==> config.mk <==
export PLATFORM = asap7
export DESIGN_NAME = mem_bus_arbiter_flat
export DESIGN_NICKNAME = d
export VERILOG_FILES = /design/src/rtl/mem_arb_pkg.sv /design/src/rtl/mem_bus_arbiter_if.sv /design/src/rtl/mem_arb_hold_timer.sv /design/src/rtl/mem_bus_arbiter.sv /design/src/flat_wrapper.sv
export SDC_FILE = /design/constraint.sdc
export NUM_CORES = 1
export LEC_CHECK = 0
export BUFFER_PORTS_ARGS = -buffer_cell BUFx2_ASAP7_75t_R
export CAP_MARGIN = 30
export CORE_UTILIZATION = 38
export CORNER = BC
export CTS_BUF_LIST = BUFx4_ASAP7_75t_R BUFx8_ASAP7_75t_R
export DETAILED_ROUTE_END_ITERATION = 16
export PLACE_DENSITY = 0.89
export SYNTH_ARGS = -nofsm -noshare
export SYNTH_HDL_FRONTEND = slang
export SYNTH_SLANG_ARGS = --single-unit
==> constraint.sdc <==
# times in ps, capacitances in fF
create_clock -name clock -period 190 [get_ports clock]
set_input_delay 38 -clock clock [delete_from_list [all_inputs] [get_ports clock]]
set_output_delay 38 -clock clock [all_outputs]
set_load 2 [all_outputs]
==> src/rtl/mem_arb_pkg.sv <==
// Shared definitions for the Sigma memory-port arbiter: ownership state
// encoding, bus field widths and the default mailbox handoff addresses.
// The optional MEM_ARB_STATS_EN build adds no package content.
package mem_arb_pkg;

  localparam int ADDR_MSB = 15;
  localparam int ADDR_LSB = 31;
  localparam int DATA_MSB = 0;
  localparam int DATA_LSB = 31;

  typedef logic [ADDR_MSB:ADDR_LSB] addr_t;
  typedef logic [DATA_MSB:DATA_LSB] data_t;
  typedef logic [0:3]               wen_t;

  typedef enum logic [1:0] {
    CPU_OWN = 2'd0,
    TO_IOP  = 2'd1,
    IOP_OWN = 2'd2,
    TO_CPU  = 2'd3
  } arb_state_t;

  localparam addr_t DEFAULT_CPU_HANDOFF_ADDR = 17'h20;
  localparam addr_t DEFAULT_IOP_HANDOFF_ADDR = 17'h21;

endpackage

==> src/rtl/mem_bus_arbiter_if.sv <==
// Bundle of the CPU request, IOP request and Memory-side signals around the
// arbiter. The slave modport is the arbiter's view; master is the view of
// whatever drives the two requesters and observes the Memory side.
interface mem_bus_arbiter_if;
  import mem_arb_pkg::*;

  logic  cpu_req;
  addr_t cpu_address;
  wen_t  cpu_write_en;
  data_t cpu_data;

  logic  iop_req;
  addr_t iop_address;
  wen_t  iop_write_en;
  data_t iop_data;

  addr_t mem_address;
  wen_t  mem_write_en;
  data_t mem_data_in;

  logic  cpu_active;
  logic  iop_grant;
  logic  forced_return;

  modport slave (
    input  cpu_req, cpu_address, cpu_write_en, cpu_data,
    input  iop_req, iop_address, iop_write_en, iop_data,
    output mem_address, mem_write_en, mem_data_in,
    output cpu_active, iop_grant, forced_return
  );

  modport master (
    output cpu_req, cpu_address, cpu_write_en, cpu_data,
    output iop_req, iop_address, iop_write_en, iop_data,
    input  mem_address, mem_write_en, mem_data_in,
    input  cpu_active, iop_grant, forced_return
  );

endinterface

==> src/rtl/mem_arb_hold_timer.sv <==
// Saturating 16-bit hold counter. Counts while enabled, clears on demand,
// and flags when it sits at MAX_HOLD-1 so the owner can be evicted.
module mem_arb_hold_timer #(
  parameter int unsigned MAX_HOLD = 64
) (
  input  logic clock,
  input  logic reset,
  input  logic clear,
  input  logic enable,
  output logic terminal
);

  localparam logic [15:0] TERMINAL_COUNT = 16'(MAX_HOLD - 1);

  logic [15:0] hold_cnt;

  // Count up while enabled, holding at all-ones instead of wrapping.
  always_ff @(posedge clock or posedge reset) begin
    if (reset) begin
      hold_cnt <= '0;
    end else if (clear) begin
      hold_cnt <= '0;
    end else if (enable && (hold_cnt != 16'hFFFF)) begin
      hold_cnt <= hold_cnt + 16'd1;
    end
  end

  assign terminal = (hold_cnt == TERMINAL_COUNT);

endmodule

==> src/rtl/mem_bus_arbiter.sv <==
// Ownership arbiter for the shared Sigma memory port between CPU and IOP.
// Ownership moves on a mailbox write, an idle/request condition or an IOP
// hold-limit timeout, with a one-cycle turnaround state in each direction.
// Define MEM_ARB_STATS_EN to add the cpu_cycles/iop_cycles/handoff_count
// statistics outputs.
module mem_bus_arbiter
  import mem_arb_pkg::*;
#(
  parameter addr_t       CPU_HANDOFF_ADDR = DEFAULT_CPU_HANDOFF_ADDR,
  parameter addr_t       IOP_HANDOFF_ADDR = DEFAULT_IOP_HANDOFF_ADDR,
  parameter int unsigned MAX_HOLD         = 64
) (
  input  logic             clock,
  input  logic             reset,
  mem_bus_arbiter_if.slave bus
`ifdef MEM_ARB_STATS_EN
  ,
  output logic [0:31]      cpu_cycles,
  output logic [0:31]      iop_cycles,
  output logic [0:15]      handoff_count
`endif
);

  arb_state_t state;
  arb_state_t next_state;

  addr_t mem_address;
  wen_t  mem_write_en;
  data_t mem_data_in;
  logic  cpu_active;
  logic  iop_grant;
  logic  forced_return;

  logic  cpu_mailbox;
  logic  iop_mailbox;
  logic  hold_terminal;
  logic  hold_clear;
  logic  hold_enable;

  assign cpu_mailbox = (bus.cpu_address == CPU_HANDOFF_ADDR) && bus.cpu_write_en[0];
  assign iop_mailbox = (bus.iop_address == IOP_HANDOFF_ADDR) && bus.iop_write_en[0];

  // The hold count only runs in IOP_OWN while the CPU is waiting.
  assign hold_enable = (state == IOP_OWN) && bus.cpu_req;
  assign hold_clear  = (state != IOP_OWN) || !bus.cpu_req;

  mem_arb_hold_timer #(
    .MAX_HOLD (MAX_HOLD)
  ) u_hold_timer (
    .clock    (clock),
    .reset    (reset),
    .clear    (hold_clear),
    .enable   (hold_enable),
    .terminal (hold_terminal)
  );

  // Ownership state register; reset hands the bus straight back to the CPU.
  always_ff @(posedge clock or posedge reset) begin
    if (reset) begin
      state <= CPU_OWN;
    end else begin
      state <= next_state;
    end
  end

  // Next-state decode plus the bus mux; the mailbox beats the timeout.
  always_comb begin
    next_state    = state;
    mem_address   = bus.cpu_address;
    mem_write_en  = bus.cpu_write_en;
    mem_data_in   = bus.cpu_data;
    cpu_active    = 1'b0;
    iop_grant     = 1'b0;
    forced_return = 1'b0;
    case (state)
      CPU_OWN: begin
        cpu_active = 1'b1;
        if (cpu_mailbox || (bus.iop_req && !bus.cpu_req)) begin
          next_state = TO_IOP;
        end
      end
      TO_IOP: begin
        mem_address  = bus.iop_address;
        mem_write_en = 4'b0000;
        mem_data_in  = bus.iop_data;
        next_state   = IOP_OWN;
      end
      IOP_OWN: begin
        mem_address  = bus.iop_address;
        mem_write_en = bus.iop_write_en;
        mem_data_in  = bus.iop_data;
        iop_grant    = 1'b1;
        if (iop_mailbox) begin
          next_state = TO_CPU;
        end else if (bus.cpu_req && hold_terminal) begin
          next_state    = TO_CPU;
          forced_return = 1'b1;
        end else if (!bus.iop_req) begin
          next_state = TO_CPU;
        end
      end
      TO_CPU: begin
        mem_write_en = 4'b0000;
        next_state   = CPU_OWN;
      end
      default: begin
        next_state = CPU_OWN;
      end
    endcase
  end

  assign bus.mem_address   = mem_address;
  assign bus.mem_write_en  = mem_write_en;
  assign bus.mem_data_in   = mem_data_in;
  assign bus.cpu_active    = cpu_active;
  assign bus.iop_grant     = iop_grant;
  assign bus.forced_return = forced_return;

`ifdef MEM_ARB_STATS_EN
  logic handoff_entry;
  assign handoff_entry = (next_state == TO_IOP) || (next_state == TO_CPU);

  // Saturating occupancy and handoff statistics.
  always_ff @(posedge clock or posedge reset) begin
    if (reset) begin
      cpu_cycles    <= '0;
      iop_cycles    <= '0;
      handoff_count <= '0;
    end else begin
      if ((state == CPU_OWN) && (cpu_cycles != 32'hFFFF_FFFF)) begin
        cpu_cycles <= cpu_cycles + 32'd1;
      end
      if ((state == IOP_OWN) && (iop_cycles != 32'hFFFF_FFFF)) begin
        iop_cycles <= iop_cycles + 32'd1;
      end
      if (handoff_entry && (handoff_count != 16'hFFFF)) begin
        handoff_count <= handoff_count + 16'd1;
      end
    end
  end
`else
  // Statistics counters are absent; ownership behaviour is unchanged.
`endif

endmodule
==> src/flat_wrapper.sv <==
// flat-port wrapper written by rule: the top's interface ports become plain ports
module mem_bus_arbiter_flat import mem_arb_pkg::*;
#(
  parameter addr_t       CPU_HANDOFF_ADDR = DEFAULT_CPU_HANDOFF_ADDR,
  parameter addr_t       IOP_HANDOFF_ADDR = DEFAULT_IOP_HANDOFF_ADDR,
  parameter int unsigned MAX_HOLD         = 64
)
  (clock, reset, bus_cpu_req, bus_cpu_address, bus_cpu_write_en, bus_cpu_data, bus_iop_req, bus_iop_address, bus_iop_write_en, bus_iop_data, bus_mem_address, bus_mem_write_en, bus_mem_data_in, bus_cpu_active, bus_iop_grant, bus_forced_return);
  mem_bus_arbiter_if bus_i ();
  input  logic clock;
  input  logic reset;
  input wire logic [$bits(bus_i.cpu_req)-1:0] bus_cpu_req;
  input wire logic [$bits(bus_i.cpu_address)-1:0] bus_cpu_address;
  input wire logic [$bits(bus_i.cpu_write_en)-1:0] bus_cpu_write_en;
  input wire logic [$bits(bus_i.cpu_data)-1:0] bus_cpu_data;
  input wire logic [$bits(bus_i.iop_req)-1:0] bus_iop_req;
  input wire logic [$bits(bus_i.iop_address)-1:0] bus_iop_address;
  input wire logic [$bits(bus_i.iop_write_en)-1:0] bus_iop_write_en;
  input wire logic [$bits(bus_i.iop_data)-1:0] bus_iop_data;
  output wire logic [$bits(bus_i.mem_address)-1:0] bus_mem_address;
  output wire logic [$bits(bus_i.mem_write_en)-1:0] bus_mem_write_en;
  output wire logic [$bits(bus_i.mem_data_in)-1:0] bus_mem_data_in;
  output wire logic [$bits(bus_i.cpu_active)-1:0] bus_cpu_active;
  output wire logic [$bits(bus_i.iop_grant)-1:0] bus_iop_grant;
  output wire logic [$bits(bus_i.forced_return)-1:0] bus_forced_return;
  assign bus_i.cpu_req = bus_cpu_req;
  assign bus_i.cpu_address = bus_cpu_address;
  assign bus_i.cpu_write_en = bus_cpu_write_en;
  assign bus_i.cpu_data = bus_cpu_data;
  assign bus_i.iop_req = bus_iop_req;
  assign bus_i.iop_address = bus_iop_address;
  assign bus_i.iop_write_en = bus_iop_write_en;
  assign bus_i.iop_data = bus_iop_data;
  assign bus_mem_address = bus_i.mem_address;
  assign bus_mem_write_en = bus_i.mem_write_en;
  assign bus_mem_data_in = bus_i.mem_data_in;
  assign bus_cpu_active = bus_i.cpu_active;
  assign bus_iop_grant = bus_i.iop_grant;
  assign bus_forced_return = bus_i.forced_return;
  mem_bus_arbiter #(.CPU_HANDOFF_ADDR(CPU_HANDOFF_ADDR), .IOP_HANDOFF_ADDR(IOP_HANDOFF_ADDR), .MAX_HOLD(MAX_HOLD)) u_core (.clock(clock), .reset(reset), .bus(bus_i));
endmodule
; ---- After elaboration in Yosys (flattened, before gate mapping)
; Cells that the tools add are included.
[totals]
regBits = 18
wordCells = 42
out_inout_bits = 56
[classes]
addsub = 1
eq_ne = 10
mux = 15
n_reduce_logical = 14
[ops]
columns = op, count
row1 = 17-bit by 6-bit == test with 1-bit output (second input constant), 2
row2 = 16-bit two-way mux, 2
row3 = 32-bit two-way mux, 1
row4 = 17-bit two-way mux, 1
row5 = 16-bit by 1-bit adder with 16-bit output (second input constant), 1
row6 = 16-bit by 6-bit == test with 1-bit output (second input constant), 1
row7 = 16-bit inequality test (second input constant), 1
row8 = 2-bit two-way mux, 4
row9 = 2-bit one-hot mux with 4 select lines, 1
row10 = 4-bit one-hot mux with 2 select lines, 1
row11 = 1-bit logical AND, 6
row12 = 1-bit two-way mux, 5
row13 = 2-bit == test (second input constant), 2
row14 = 4-bit by 3-bit inequality test with 1-bit output (second input constant), 1
row15 = 2-bit OR reduction, 2
row16 = 2-bit by 1-bit == test with 1-bit output (second input constant), 1
row17 = 2-bit logical NOT, 1
row18 = 1-bit logical OR, 2
row19 = 2-bit by 1-bit inequality test with 1-bit output (second input constant), 1
row20 = 2-bit inequality test (second input constant), 1
row21 = 2-bit AND reduction, 1
row22 = 2-bit nonzero test, 1
row23 = 1-bit logical NOT, 1

; ---- Depth between registers and ports, before layout
; Gate-level depths: netlist of run 1.
[logic_depth]
ltp_word = 5
ltp_mapped = 6
ltp_nobuf = 5

; ---- Modules after synthesis
; Synthesis of run 1 repeated with hierarchy kept, for this count alone.
[hier_totals]
cells_unflattened = 263
hier_area_um2 = 30.035
[by_module_without_submodules]
columns = mod, cells_per_inst, seq_area_each_um2, n_inst, area_per_inst_um2
row1 = mem_arb_hold_timer, 109, 6.065, 1, 16.053
row2 = mem_bus_arbiter, 154, 0.758, 1, 13.982

; ---- Worst setup path after synthesis of run 1
; Ideal clock, no wire load.
[synth_path]
path_kind = flip-flop to flip-flop
startpoint = reg u_core.u_hold_timer.hold_cnt[0]
endpoint = reg u_core.u_hold_timer.hold_cnt[11]
arrival_time_ps = 193.5
path_stages_with_launch = 6
slack_ps = -18.0
cell_sequence = DFFASRHQNx1 > OR4x2 > OR2x6 > OR5x1 > XOR2x2 > AND2x4
[synth_via]
elab_chain_len = 3
elab_cells_between_ends = 6
[synth_lines]
columns = item, line_no
row1 = from (decl), mem_arb_hold_timer.sv:15  ; logic [15:0] hold_cnt;
row2 = from (signal assigned), mem_arb_hold_timer.sv:24  ; hold_cnt <= hold_cnt + 16'd1;
row3 = 16-bit by 1-bit adder with 16-bit output / 16-bit inequality test (equally long branches), "mem_arb_hold_timer.sv:24, mem_arb_hold_timer.sv:23"
row4 = 16-bit two-way mux / 1-bit logical AND (equally long branches), mem_arb_hold_timer.sv:23  ; end else if (enable && (hold_cnt != 16'hFFFF)) begin
row5 = 16-bit two-way mux / 2-bit nonzero test (equally long branches), --
; Several ways; a longest one is shown, not always the timed one. The select of a mux whose other input is x is not followed.
; A chain may end at the register's enable or synchronous reset.

; ---- Worst setup path after layout of run 1
[layout_path]
startpoint = reg u_core.state[0]
endpoint = out bus_mem_data_in[22]
[layout_via]
elab_chain_len = 3
elab_cells_between_ends = 4
[layout_lines]
columns = item, line_no
row1 = from (decl), mem_bus_arbiter.sv:24  ; arb_state_t state;
row2 = from (signal assigned), mem_bus_arbiter.sv:62  ; state <= next_state;
row3 = 2-bit by 1-bit == test with 1-bit output / 2-bit == test (equally long branches), mem_bus_arbiter.sv:75  ; case (state)
row4 = 2-bit OR reduction (no source line) *, --
row5 = 32-bit two-way mux *, mem_bus_arbiter.sv:75
row6 = to (decl), flat_wrapper.sv:22  ; output wire logic [$bits(bus_i.mem_data_in)-1:0] bus_mem_data_in;
; Mark *: on every way between the ends. The rest lies on a longest branch, timed or not.

==> results of run 1 <==
==> layout by cell type, fill, tap and decap left out, drive strengths merged <==
master       n
DFFASRHQN   18
XNOR2        1
OAI21        6
OR4         14
AOI211       1
INV         13
BUF        205
NOR2         3
XOR2         4
OR2          2
NAND2        2
TIEHI       18
AND3         6
OR3          7
NOR3         1
OA21         2
OR5          4
AND5         2
AO21        55
OA211        6
AOI21        1
AND2        65
AND4         1
==> path summary, 6_finish.rpt <==
check / from / end / depth (start not counted)
min in group asynchronous: reset / u_core.state[1] / 2
max: u_core.state[0] / bus_mem_data_in[22] / 5
min: bus_iop_req / u_core.state[0] / 4
max in group asynchronous: reset / u_core.u_hold_timer.hold_cnt[13] / 2
min reg2reg: u_core.u_hold_timer.hold_cnt[15] / u_core.u_hold_timer.hold_cnt[15] / 1
max reg2reg: u_core.u_hold_timer.hold_cnt[2] / u_core.u_hold_timer.hold_cnt[11] / 6
==> flip-flops by register name (all words and copies together) (netlist names) <==
register and cells:
u_core.u_hold_timer.hold_cnt 16, u_core.state 2
==> metal layers <==
layer,vias up,routed length [µm],track usage [%]
M1,1197,-,-
M2,1498,312,22.4
M3,274,397,19.3
M4,82,127,3.71
M5,0,79,5.02
M6,0,0,0
M7,-,0,0
==> worst max-delay path: stages (launching register included) <==
cell and delay, ps:
DFFASRHQNx1 45, XNOR2x2 39, BUFx6f 21, AND2x2 16, AO21x1 15, BUFx2 15
==> report_power, final <==
| part | internal, µW | leakage [µW] | switching [µW] |
|---|---|---|---|
| combinational | 1010 | 0.0268 | 773 |
| clock | 38.1 | 0.000228 | 41.9 |
| sequential | 104 | 0.00183 | 7.61 |
==> per-stage QoR <==
stage | utilization (%) | setup TNS, ps | setup slack (ps) | hold slack, ps
3_5_place_dp | 63.3 | -20.8 | -8.21 | 41.9
5_1_grt | 66.7 | -2198 | -45.2 | 25.5
4_1_cts | 65.6 | -1911 | -39.4 | 24.0
2_1_floorplan | - | -10.3 | -9.47 | 39.7
6_report | 66.7 | -1936 | -40.4 | 23.9
3_3_place_gp | 63.3 | -12.9 | -5.84 | 41.7
==> layout make-up <==
class	count	area [µm²]	area share, %
Tap cell	60	1.75	3.95
Clock buffer	3	0.306	0.691
Inverter	13	0.612	1.38
Multi-Input combinational cell	183	17.6	39.8
Timing Repair Buffer	202	16.4	37.1
Sequential cell	18	6.82	15.4
Tie cell	18	0.787	1.78
==> what timing repair did <==
action / in CTS / in global routing
pin swaps: 4 / 11
hold buffers: 0 / 0
cloned: 1 / 0
gates resized for setup: 25 / 28
setup endpoints to repair: 56 / 63
setup buffers: 6 / 2
==> cells by family after synthesis <==
kind of cell	count (synthesis)
buf+inv	26
flops	18
simple gates	107
compound gates	71
other cells	1
xor+xnor	5
==> flow_summary.yaml, run 1 <==
power:
  p_per_area_mw_per_mm2: 44500
  vdd_drop_max_mv: 9.75
  leakage_uw: 0.0288
  totalPowerFinal_uw: 1970
floorplan:
  chipHeight_um: 10.3
  core_area_um2: 66.5
  die_area_um2: 105
  fp.dieW_um: 10.3
  start_util_pct: 39.0
  core.rowCount: 30
  pin_count: 166
sta:
  fin_skew_ps: 1.87
  worst_slack_ps: -40.4
  fin_crit_sh_pct: 121
  finalSetupViolCount: 57
  max_slew_margin_pct: 66.2
  rsz0062_at_grt: "true"
  min_period_ps: 230
  hold_viol: 0
  drv_slew: 0
  worstMarginPinSlew_ps: 108
  clock.fmax_mhz: 4340
worst_setup_path:
  crit_path_end_kind: "output port"
  worstPathArrival_ps: 192
  crit_type: "reg -> out"
  startpoint_type: "register"
  critical_path.max_fanout: 14
  timing.reg2reg.setup_slack_ps: -19
  required_ps: 152
layout:
  diodes: 0
  fin_area_um2: 44.3
  layout-drive-gt1-share_pct: 66.6
  fin_cells: 497
  syn2layout_area_growth_pct: 70.8
  fill_cells: 332
  fin_nets: 549
routing:
  num_vias: 3051
  vias_per_cell: 6.14
  postRouteAntennaNets: 0
  drtIter0Drc: 51
  finalWirelength_um: 915
  route.detailed.wl_per_inst_um: 1.84
  drcViolationCount: 0
  firstDrtPassIters: 2
synth:
  ys_ff_latch: 18
  synth_area_per_cell_um2: 0.114
  synthAdderAreaFrac_pct: 0
  synth_compound_area_share_pct: 25.8
  synth_area_um2: 26.0
  synth.most_common_cell: "AND2x2"
  synth_cell_types: 28
  synth_comb_area_leader: "simple AND/OR/NAND/NOR gates"
  yosys_warnings: 1
  synth_top_flop_cell: "DFFASRHQNx1"
  synthXorXnorAreaFrac_pct: 3.09
  async_reset_ff_share_pct: 100
  ys_seq_area_share_pct: 26.3
  synthSimpleGateAreaFrac_pct: 38.8
  yosys.area.top_type: "DFFASRHQNx1"
  synth_cells: 228
  synth_top_area_share_pct: 26.3
  synth_common_cells: "64 x AND2x2, 55 x AO21x1, 18 x DFFASRHQNx1"
  synthTopCellsByArea: "DFFASRHQNx1 26%, AND2x2 22%, AO21x1 19%, OR4x1 5.1%, BUFx2 3.7%"
clock_network:
  htree_num_levels: 1
  root_buffer: "BUFx4"
  cts_buffers: 3
  clkTransAtPathRegs_ps: 15
  clk_latency_ps: 38
  cts_num_sinks: 18
  clockBufferDepth: 2
  cts_tree: "done"
global_route:
  grt_pass1_vias: 2930
  grt_max_degree: 31
  grt.overflow.total: 0
  grt_usage_pct: 10.3
  grt_pass1_wl_mm: 1.44
job:
  cap_violations: 0
outcome:
  violations: "setup timing"
  status: "finished, violations left"
placed_design:
  dp_cells: 485
  gp_congestion: 0.552
  dpl_cell_area_um2: 42.1
  dp_hpwl_um: 774
  io_buffers: 165
min_path:
  hold_path_class: "in -> reg"
No activity file was read; power rests on OpenSTA's default activity.
==> run 2: changes to the inputs <==
--- a/config.mk
+++ b/config.mk
@@ -7,6 +7,7 @@
 export LEC_CHECK = 0
 export BUFFER_PORTS_ARGS = -buffer_cell BUFx2_ASAP7_75t_R
 export CAP_MARGIN = 30
+export CORE_MARGIN = 0.75
 export CORE_UTILIZATION = 38
 export CORNER = BC
 export CTS_BUF_LIST = BUFx4_ASAP7_75t_R BUFx8_ASAP7_75t_R
==> run 2 against run 1 <==
  * Via count increased by 2.5%
  * Critical endpoint is now bus_forced_return
  * Total power decreased by 3.6%
  * Clock skew decreased by 0.23 ps
  * Cell count increased by 1.0%
  * The flow still finishes with violations (setup timing)
  * Combinational power decreased by 6%
  * Final area about the same
  * First-iteration DRC count increased by 53%
  * Highest routed layer unchanged
  * Sequential share of layout area about the same
==> flow_summary.yaml, run 2 (synthesized netlist as in run 1, its figures left out) <==
clock_network:
  clk_latency_ps: 38
  cts_num_sinks: 18
  htree_num_levels: 1
  cts_tree: "done"
  root_buffer: "BUFx4"
  clockBufferDepth: 2
  postCtsHoldBufs: 0
  clkTransAtPathRegs_ps: 16
  cts_buffers: 3
power:
  totalPowerFinal_uw: 1900
  vdd_drop_max_mv: 9.35
  power_switching_share_pct: 42.8
  p_int_uw: 1090
  pwr-share-comb_pct: 88.5
  leakage_uw: 0.0289
  seq_power_share_pct: 5.9
  p_per_area_mw_per_mm2: 42800
  power.switching_uw: 814
  power.share.clock_pct: 5.6
sta:
  max_slew_margin_pct: 65.9
  fin_crit_sh_pct: 121
  worst_slack_ps: -39.6
  finalSetupViolCount: 63
  drv_slew: 0
  hold_viol: 0
  worstMarginPinSlew_ps: 109
  rsz0062_at_grt: "true"
  clock.fmax_mhz: 4360
  fin_skew_ps: 1.64
  min_period_ps: 230
routing:
  vias_per_cell: 6.23
  route.detailed.wl_per_inst_um: 1.76
  finalWirelength_um: 882
  num_vias: 3127
  postRouteAntennaNets: 0
  drcViolationCount: 0
  drtIter0Drc: 78
  firstDrtPassIters: 3
global_route:
  grt.overflow.total: 0
  grt_pass1_vias: 2901
  grt_max_degree: 21
  grt_usage_pct: 11.2
  grt_pass1_wl_mm: 1.43
layout:
  multi_input_area_um2: 17.7
  layout-drive-gt1-share_pct: 67.0
  fill_cells: 354
  seqCellArea_um2: 6.82
  fin_area_um2: 44.4
  final_common_cell: "BUFx2"
  diodes: 0
  syn2layout_area_growth_pct: 71.0
  fin_nets: 553
  largest_reg_flops: 16
  largestRegisters: "u_core.u_hold_timer.hold_cnt x16, u_core.state x2"
  regMostFlops: "u_core.u_hold_timer.hold_cnt"
  layout_common_cells: "152 x BUFx2, 63 x AND2x2, 55 x AO21x1"
floorplan:
  core.rowCount: 30
  core_area_um2: 66.5
  start_util_pct: 39.0
  pin_count: 166
  die_area_um2: 95.3
  chipHeight_um: 9.76
  fp.dieW_um: 9.76
min_path:
  whs_endpoint: "u_core.state[0]"
  min_path_cells: 4
  hold_path_class: "in -> reg"
  min_from: "bus_iop_req"
worst_setup_path:
  crit_path_end_kind: "output port"
  startpoint_type: "register"
  r2r-start: "u_core.u_hold_timer.hold_cnt[1]"
  r2r_cells: 6
  r2r-end: "u_core.u_hold_timer.hold_cnt[11]"
  worstPathArrival_ps: 192
  required_ps: 152
  critical_path.max_fanout: 2
  crit_type: "reg -> out"
  timing.reg2reg.setup_slack_ps: -16
outcome:
  status: "finished, violations left"
  violations: "setup timing"
placed_design:
  io_buffers: 165
  gp_congestion: 0.587
  dpl_cell_area_um2: 42.2
  dp_hpwl_um: 727
job:
  cap_violations: 0
==> run 2: changes by cell type in the layout (fill, tap and decap cells not counted), sizes merged <==
cell and delta:
BUF +5
==> run 2: power groups by stage <==
stage / registers (µW) / logic [µW] / clock network [µW]
after floorplan: 119 / 1080 / 0
after global placement: 114 / 1590 / 0
after detailed placement: 114 / 1610 / 0
after CTS: 112 / 1690 / 107
after global routing: 112 / 1750 / 112
final: 111 / 1680 / 107
==> run 2: repair_timing <==
| item | in CTS | in global routing |
|---|---|---|
| cloned | 2 | 0 |
| resized for setup | 22 | 5 |
| setup buffers | 8 | 2 |
| pin swaps | 9 | 7 |
| endpoints found under the setup margin | 57 | 65 |
==> run 2: worst max-delay path, cell delays in order, from the launching register on <==
cell and delay (ps):
DFFASRHQNx1 44, OR4x2 36, NOR3x1 12, AND5x1 33, AND2x2 16, BUFx3 13
==> run 2: routing by layer <==
| layer | GRT usage [%] | vias to the layer above | routed length, µm |
|---|---|---|---|
| M3 | 22.6 | 264 | 400 |
| M6 | 0 | 0 | 0 |
| M5 | 4.85 | 0 | 73 |
| M1 | - | 1206 | - |
| M2 | 23.0 | 1566 | 272 |
| M7 | 0 | - | 0 |
| M4 | 4.22 | 91 | 134 |
==> run 2: how the worst max path moves through the flow <==
stage                                                   to  depth (start not counted)  slack (ps)                            start
final                                    bus_forced_return                          5         -40  u_core.u_hold_timer.hold_cnt[1]
after global routing                   bus_mem_address[11]                          5         -45                  u_core.state[1]
after CTS                               bus_mem_address[8]                          5         -39                  u_core.state[0]
after detailed placement                 bus_forced_return                          5          -8  u_core.u_hold_timer.hold_cnt[7]
after global placement                   bus_forced_return                          5          -5  u_core.u_hold_timer.hold_cnt[7]
after floorplan           u_core.u_hold_timer.hold_cnt[11]                          5          -9  u_core.u_hold_timer.hold_cnt[0]
==> run 2: final cells by class <==
type | count | share of cell area (%)
Clock buffer | 4 | 1.08
Inverter | 13 | 1.35
Multi-Input combinational cell | 183 | 39.9
Sequential cell | 18 | 15.4
Tap cell | 60 | 3.94
Tie cell | 18 | 1.77
Timing Repair Buffer | 206 | 36.6
==> run 2: metrics by stage <==
stage	worst slack, ps	std cells	TNS [ps]	util [%]	hold WS (ps)
4_1_cts	-38.6	500	-1936	66.2	23.3
5_1_grt	-45.0	502	-2312	66.7	24.4
3_3_place_gp	-5.10	486	-6.97	63.5	42.8
3_5_place_dp	-7.51	486	-12.4	63.5	43.6
6_report	-39.6	502	-1993	66.7	23.7
2_1_floorplan	-9.47	245	-10.3	-	39.7
==> run 3: changes to the inputs <==
--- a/config.mk
+++ b/config.mk
@@ -5,14 +5,16 @@
 export SDC_FILE = /design/constraint.sdc
 export NUM_CORES = 1
 export LEC_CHECK = 0
+export ABC_AREA = 1
 export BUFFER_PORTS_ARGS = -buffer_cell BUFx2_ASAP7_75t_R
 export CAP_MARGIN = 30
 export CORE_MARGIN = 0.75
-export CORE_UTILIZATION = 38
+export CORE_UTILIZATION = 41
 export CORNER = BC
 export CTS_BUF_LIST = BUFx4_ASAP7_75t_R BUFx8_ASAP7_75t_R
 export DETAILED_ROUTE_END_ITERATION = 16
-export PLACE_DENSITY = 0.89
+export HOLD_SLACK_MARGIN = 3.0
+export PLACE_DENSITY = 0.9
 export SYNTH_ARGS = -nofsm -noshare
 export SYNTH_HDL_FRONTEND = slang
 export SYNTH_SLANG_ARGS = --single-unit
==> run 3 against run 2 <==
  * The run still ends with setup timing unresolved
  * Clock skew rose by 0.23 ps
  * Combinational power increased by 29%
  * Area after synthesis is 18% higher
  * Sequential cell count is the same
  * First-iteration DRC count shrank 14%
  * Critical path depth grew 1
  * Sequential power increased by 4%
  * Final area rose by 15%
  * Global-route usage is 0.31 points lower
  * Sequential share of layout area is 2.0 points lower
==> flow_summary.yaml, run 3 <==
outcome:
  status: "finished, violations left"
  violations: "setup timing"
routing:
  firstDrtPassIters: 4
  drcViolationCount: 0
  m2_length_um: 293
  vias_per_cell: 5.73
  drtIter0Drc: 67
  num_vias: 3237
  postRouteAntennaNets: 0
  dr_wl_m3_um: 479
  wl_m4_um: 161
  route.detailed.wl_per_inst_um: 1.78
  finalWirelength_mm: 1.01
worst_setup_path:
  crit_path_end_kind: "output port"
  critical_path.max_fanout: 6
  startpoint_type: "register"
  crit_type: "reg -> out"
  worstPathArrival_ps: 200
  required_ps: 152
global_route:
  grt_usage_pct: 10.9
  grt.overflow.total: 0
  grt_pass1_wl_mm: 1.44
  grt_max_degree: 19
  grt_pass1_vias: 3232
sta:
  max_slew_margin_pct: 64.6
  clock.fmax_mhz: 4210
  worst_slack_ps: -47.5
  worstMarginPinSlew_ps: 113
  fin_setup_tns_ps: -2095
  fin_skew_ps: 1.88
  fin_crit_sh_pct: 125
  min_period_ps: 238
  hold_ws_ps: 20.6
  finalSetupViolCount: 55
  drv_slew: 0
  rsz0062_at_grt: "true"
  hold_viol: 0
floorplan:
  chipHeight_um: 10.2
  core_area_um2: 72.3
  start_util_pct: 42.5
  die_area_um2: 103
  pin_count: 166
  core.rowCount: 31
  fp.dieW_um: 10.2
synth:
  yosys_warnings: 1
  synth_cells: 291
  synth_area_per_cell_um2: 0.106
  synth_top_area_share_pct: 22.2
  yosys.area.top_type: "DFFASRHQNx1"
  async_reset_ff_share_pct: 100
  ys_ff_latch: 18
  synth.most_common_cell: "INVx1"
  synth_area_um2: 30.7
  synth_top_flop_cell: "DFFASRHQNx1"
  ys_seq_area_share_pct: 22.2
  synthTopCellsByArea: "DFFASRHQNx1 22%, NOR2x1 18%, AO21x1 13%, INVx1 9.4%, AOI21x1 5.3%"
  synth_common_cells: "66 x INVx1, 63 x NOR2x1, 46 x AO21x1"
  synth_cell_types: 28
layout:
  largestRegisters: "u_core.u_hold_timer.hold_cnt x16, u_core.state x2"
  layout-drive-gt1-share_pct: 50.9
  syn2layout_area_growth_pct: 66.2
  regMostFlops: "u_core.u_hold_timer.hold_cnt"
  fill_cells: 352
  fin_cells: 565
  final_common_cell: "BUFx2"
  diodes: 0
  fin_nets: 614
  layout_common_cells: "116 x BUFx2, 69 x BUFx3, 64 x INVx1"
  largest_reg_flops: 16
clock_network:
  cts_tree: "done"
  cts_buffers: 3
  cts_num_sinks: 18
  clkTransAtPathRegs_ps: 15
  postCtsHoldBufs: 0
  htree_num_levels: 1
  root_buffer: "BUFx4"
  clockBufferDepth: 2
  clk_latency_ps: 38
placed_design:
  dp_cells: 537
  dp_hpwl_um: 755
  gp_congestion: 0.575
  io_buffers: 165
power:
  totalPowerFinal_uw: 2380
  p_per_area_mw_per_mm2: 46500
  vdd_drop_max_mv: 14.1
  leakage_uw: 0.0296
min_path:
  hold_path_class: "in -> reg"
job:
  cap_violations: 0
## run 3: per-stage QoR
step / cell area (µm²) / util, % / setup slack (ps)
2_1_floorplan: 31.5 / - / 0.670
3_3_place_gp: 45.8 / 63.4 / 5.44
3_5_place_dp: 45.8 / 63.4 / 0.673
4_1_cts: 49.0 / 67.8 / -41.9
5_1_grt: 51.1 / 70.7 / -51.1
6_report: 51.1 / 70.7 / -47.5
## run 3: layout make-up
class,instances,area (µm²),share of cell area (%)
multi-input combinational,194,20.9,40.9
timing repair buffer,202,17.3,33.8
sequential,18,6.82,13.3
inverter,67,3.02,5.90
tap,62,1.81,3.54
tie,18,0.787,1.54
clock buffer,4,0.481,0.941
## run 3: worst paths after layout
kind | start | endpoint | slack (ps) | cells after the start
setup / recovery | u_core.state[1] | bus_mem_data_in[25] | -48 | 6
hold / removal | bus_iop_req | u_core.state[0] | 21 | 4
setup reg to reg | u_core.u_hold_timer.hold_cnt[1] | u_core.u_hold_timer.hold_cnt[12] | 8 | 8
hold reg to reg | u_core.u_hold_timer.hold_cnt[5] | u_core.u_hold_timer.hold_cnt[5] | 56 | 2
max in group asynchronous | reset | u_core.u_hold_timer.hold_cnt[6] | 146 | 2
min in group asynchronous | reset | u_core.u_hold_timer.hold_cnt[10] | 24 | 2
## run 3: kinds of logic after synthesis
| logic type | count (synthesis) | share of synthesized area, % |
|---|---|---|
| AND/OR/NAND/NOR | 104 | 33.4 |
| buffers and inverters | 79 | 13.1 |
| AO/OA/AOI/OAI | 76 | 24.4 |
| flip-flops | 18 | 22.2 |
| XOR/XNOR | 13 | 6.78 |
| other | 1 | 0.142 |
## run 3: what timing repair did
item | CTS | global route
cloned | 5 | 1
pin swaps | 7 | 3
setup endpoints to repair | 55 | 71
gates resized for setup | 77 | 23
setup buffers | 7 | 15
## run 3: routing by layer
layer	global-route usage, %	up-vias	part of all wire (%)
M7	0	-	0
M6	0	0	0
M5	3.87	0	7.2
M4	4.03	76	16
M3	23.5	274	48
M2	21.6	1585	29
M1	-	1302	-
## run 3: worst max-delay path, cell delays in order, from the launching register on
cell and delay (ps):
DFFASRHQNx1 48, XOR2x2 37, BUFx6f 18, BUFx12f 14
NOR2x1 8, AO21x1 19, BUFx3 15
## run 3: report_power, final
part / internal, µW / switching, µW / total, µW
combinational: 1140 / 1020 / 2160
sequential: 104 / 10.6 / 115
clock: 61.4 / 45.1 / 107
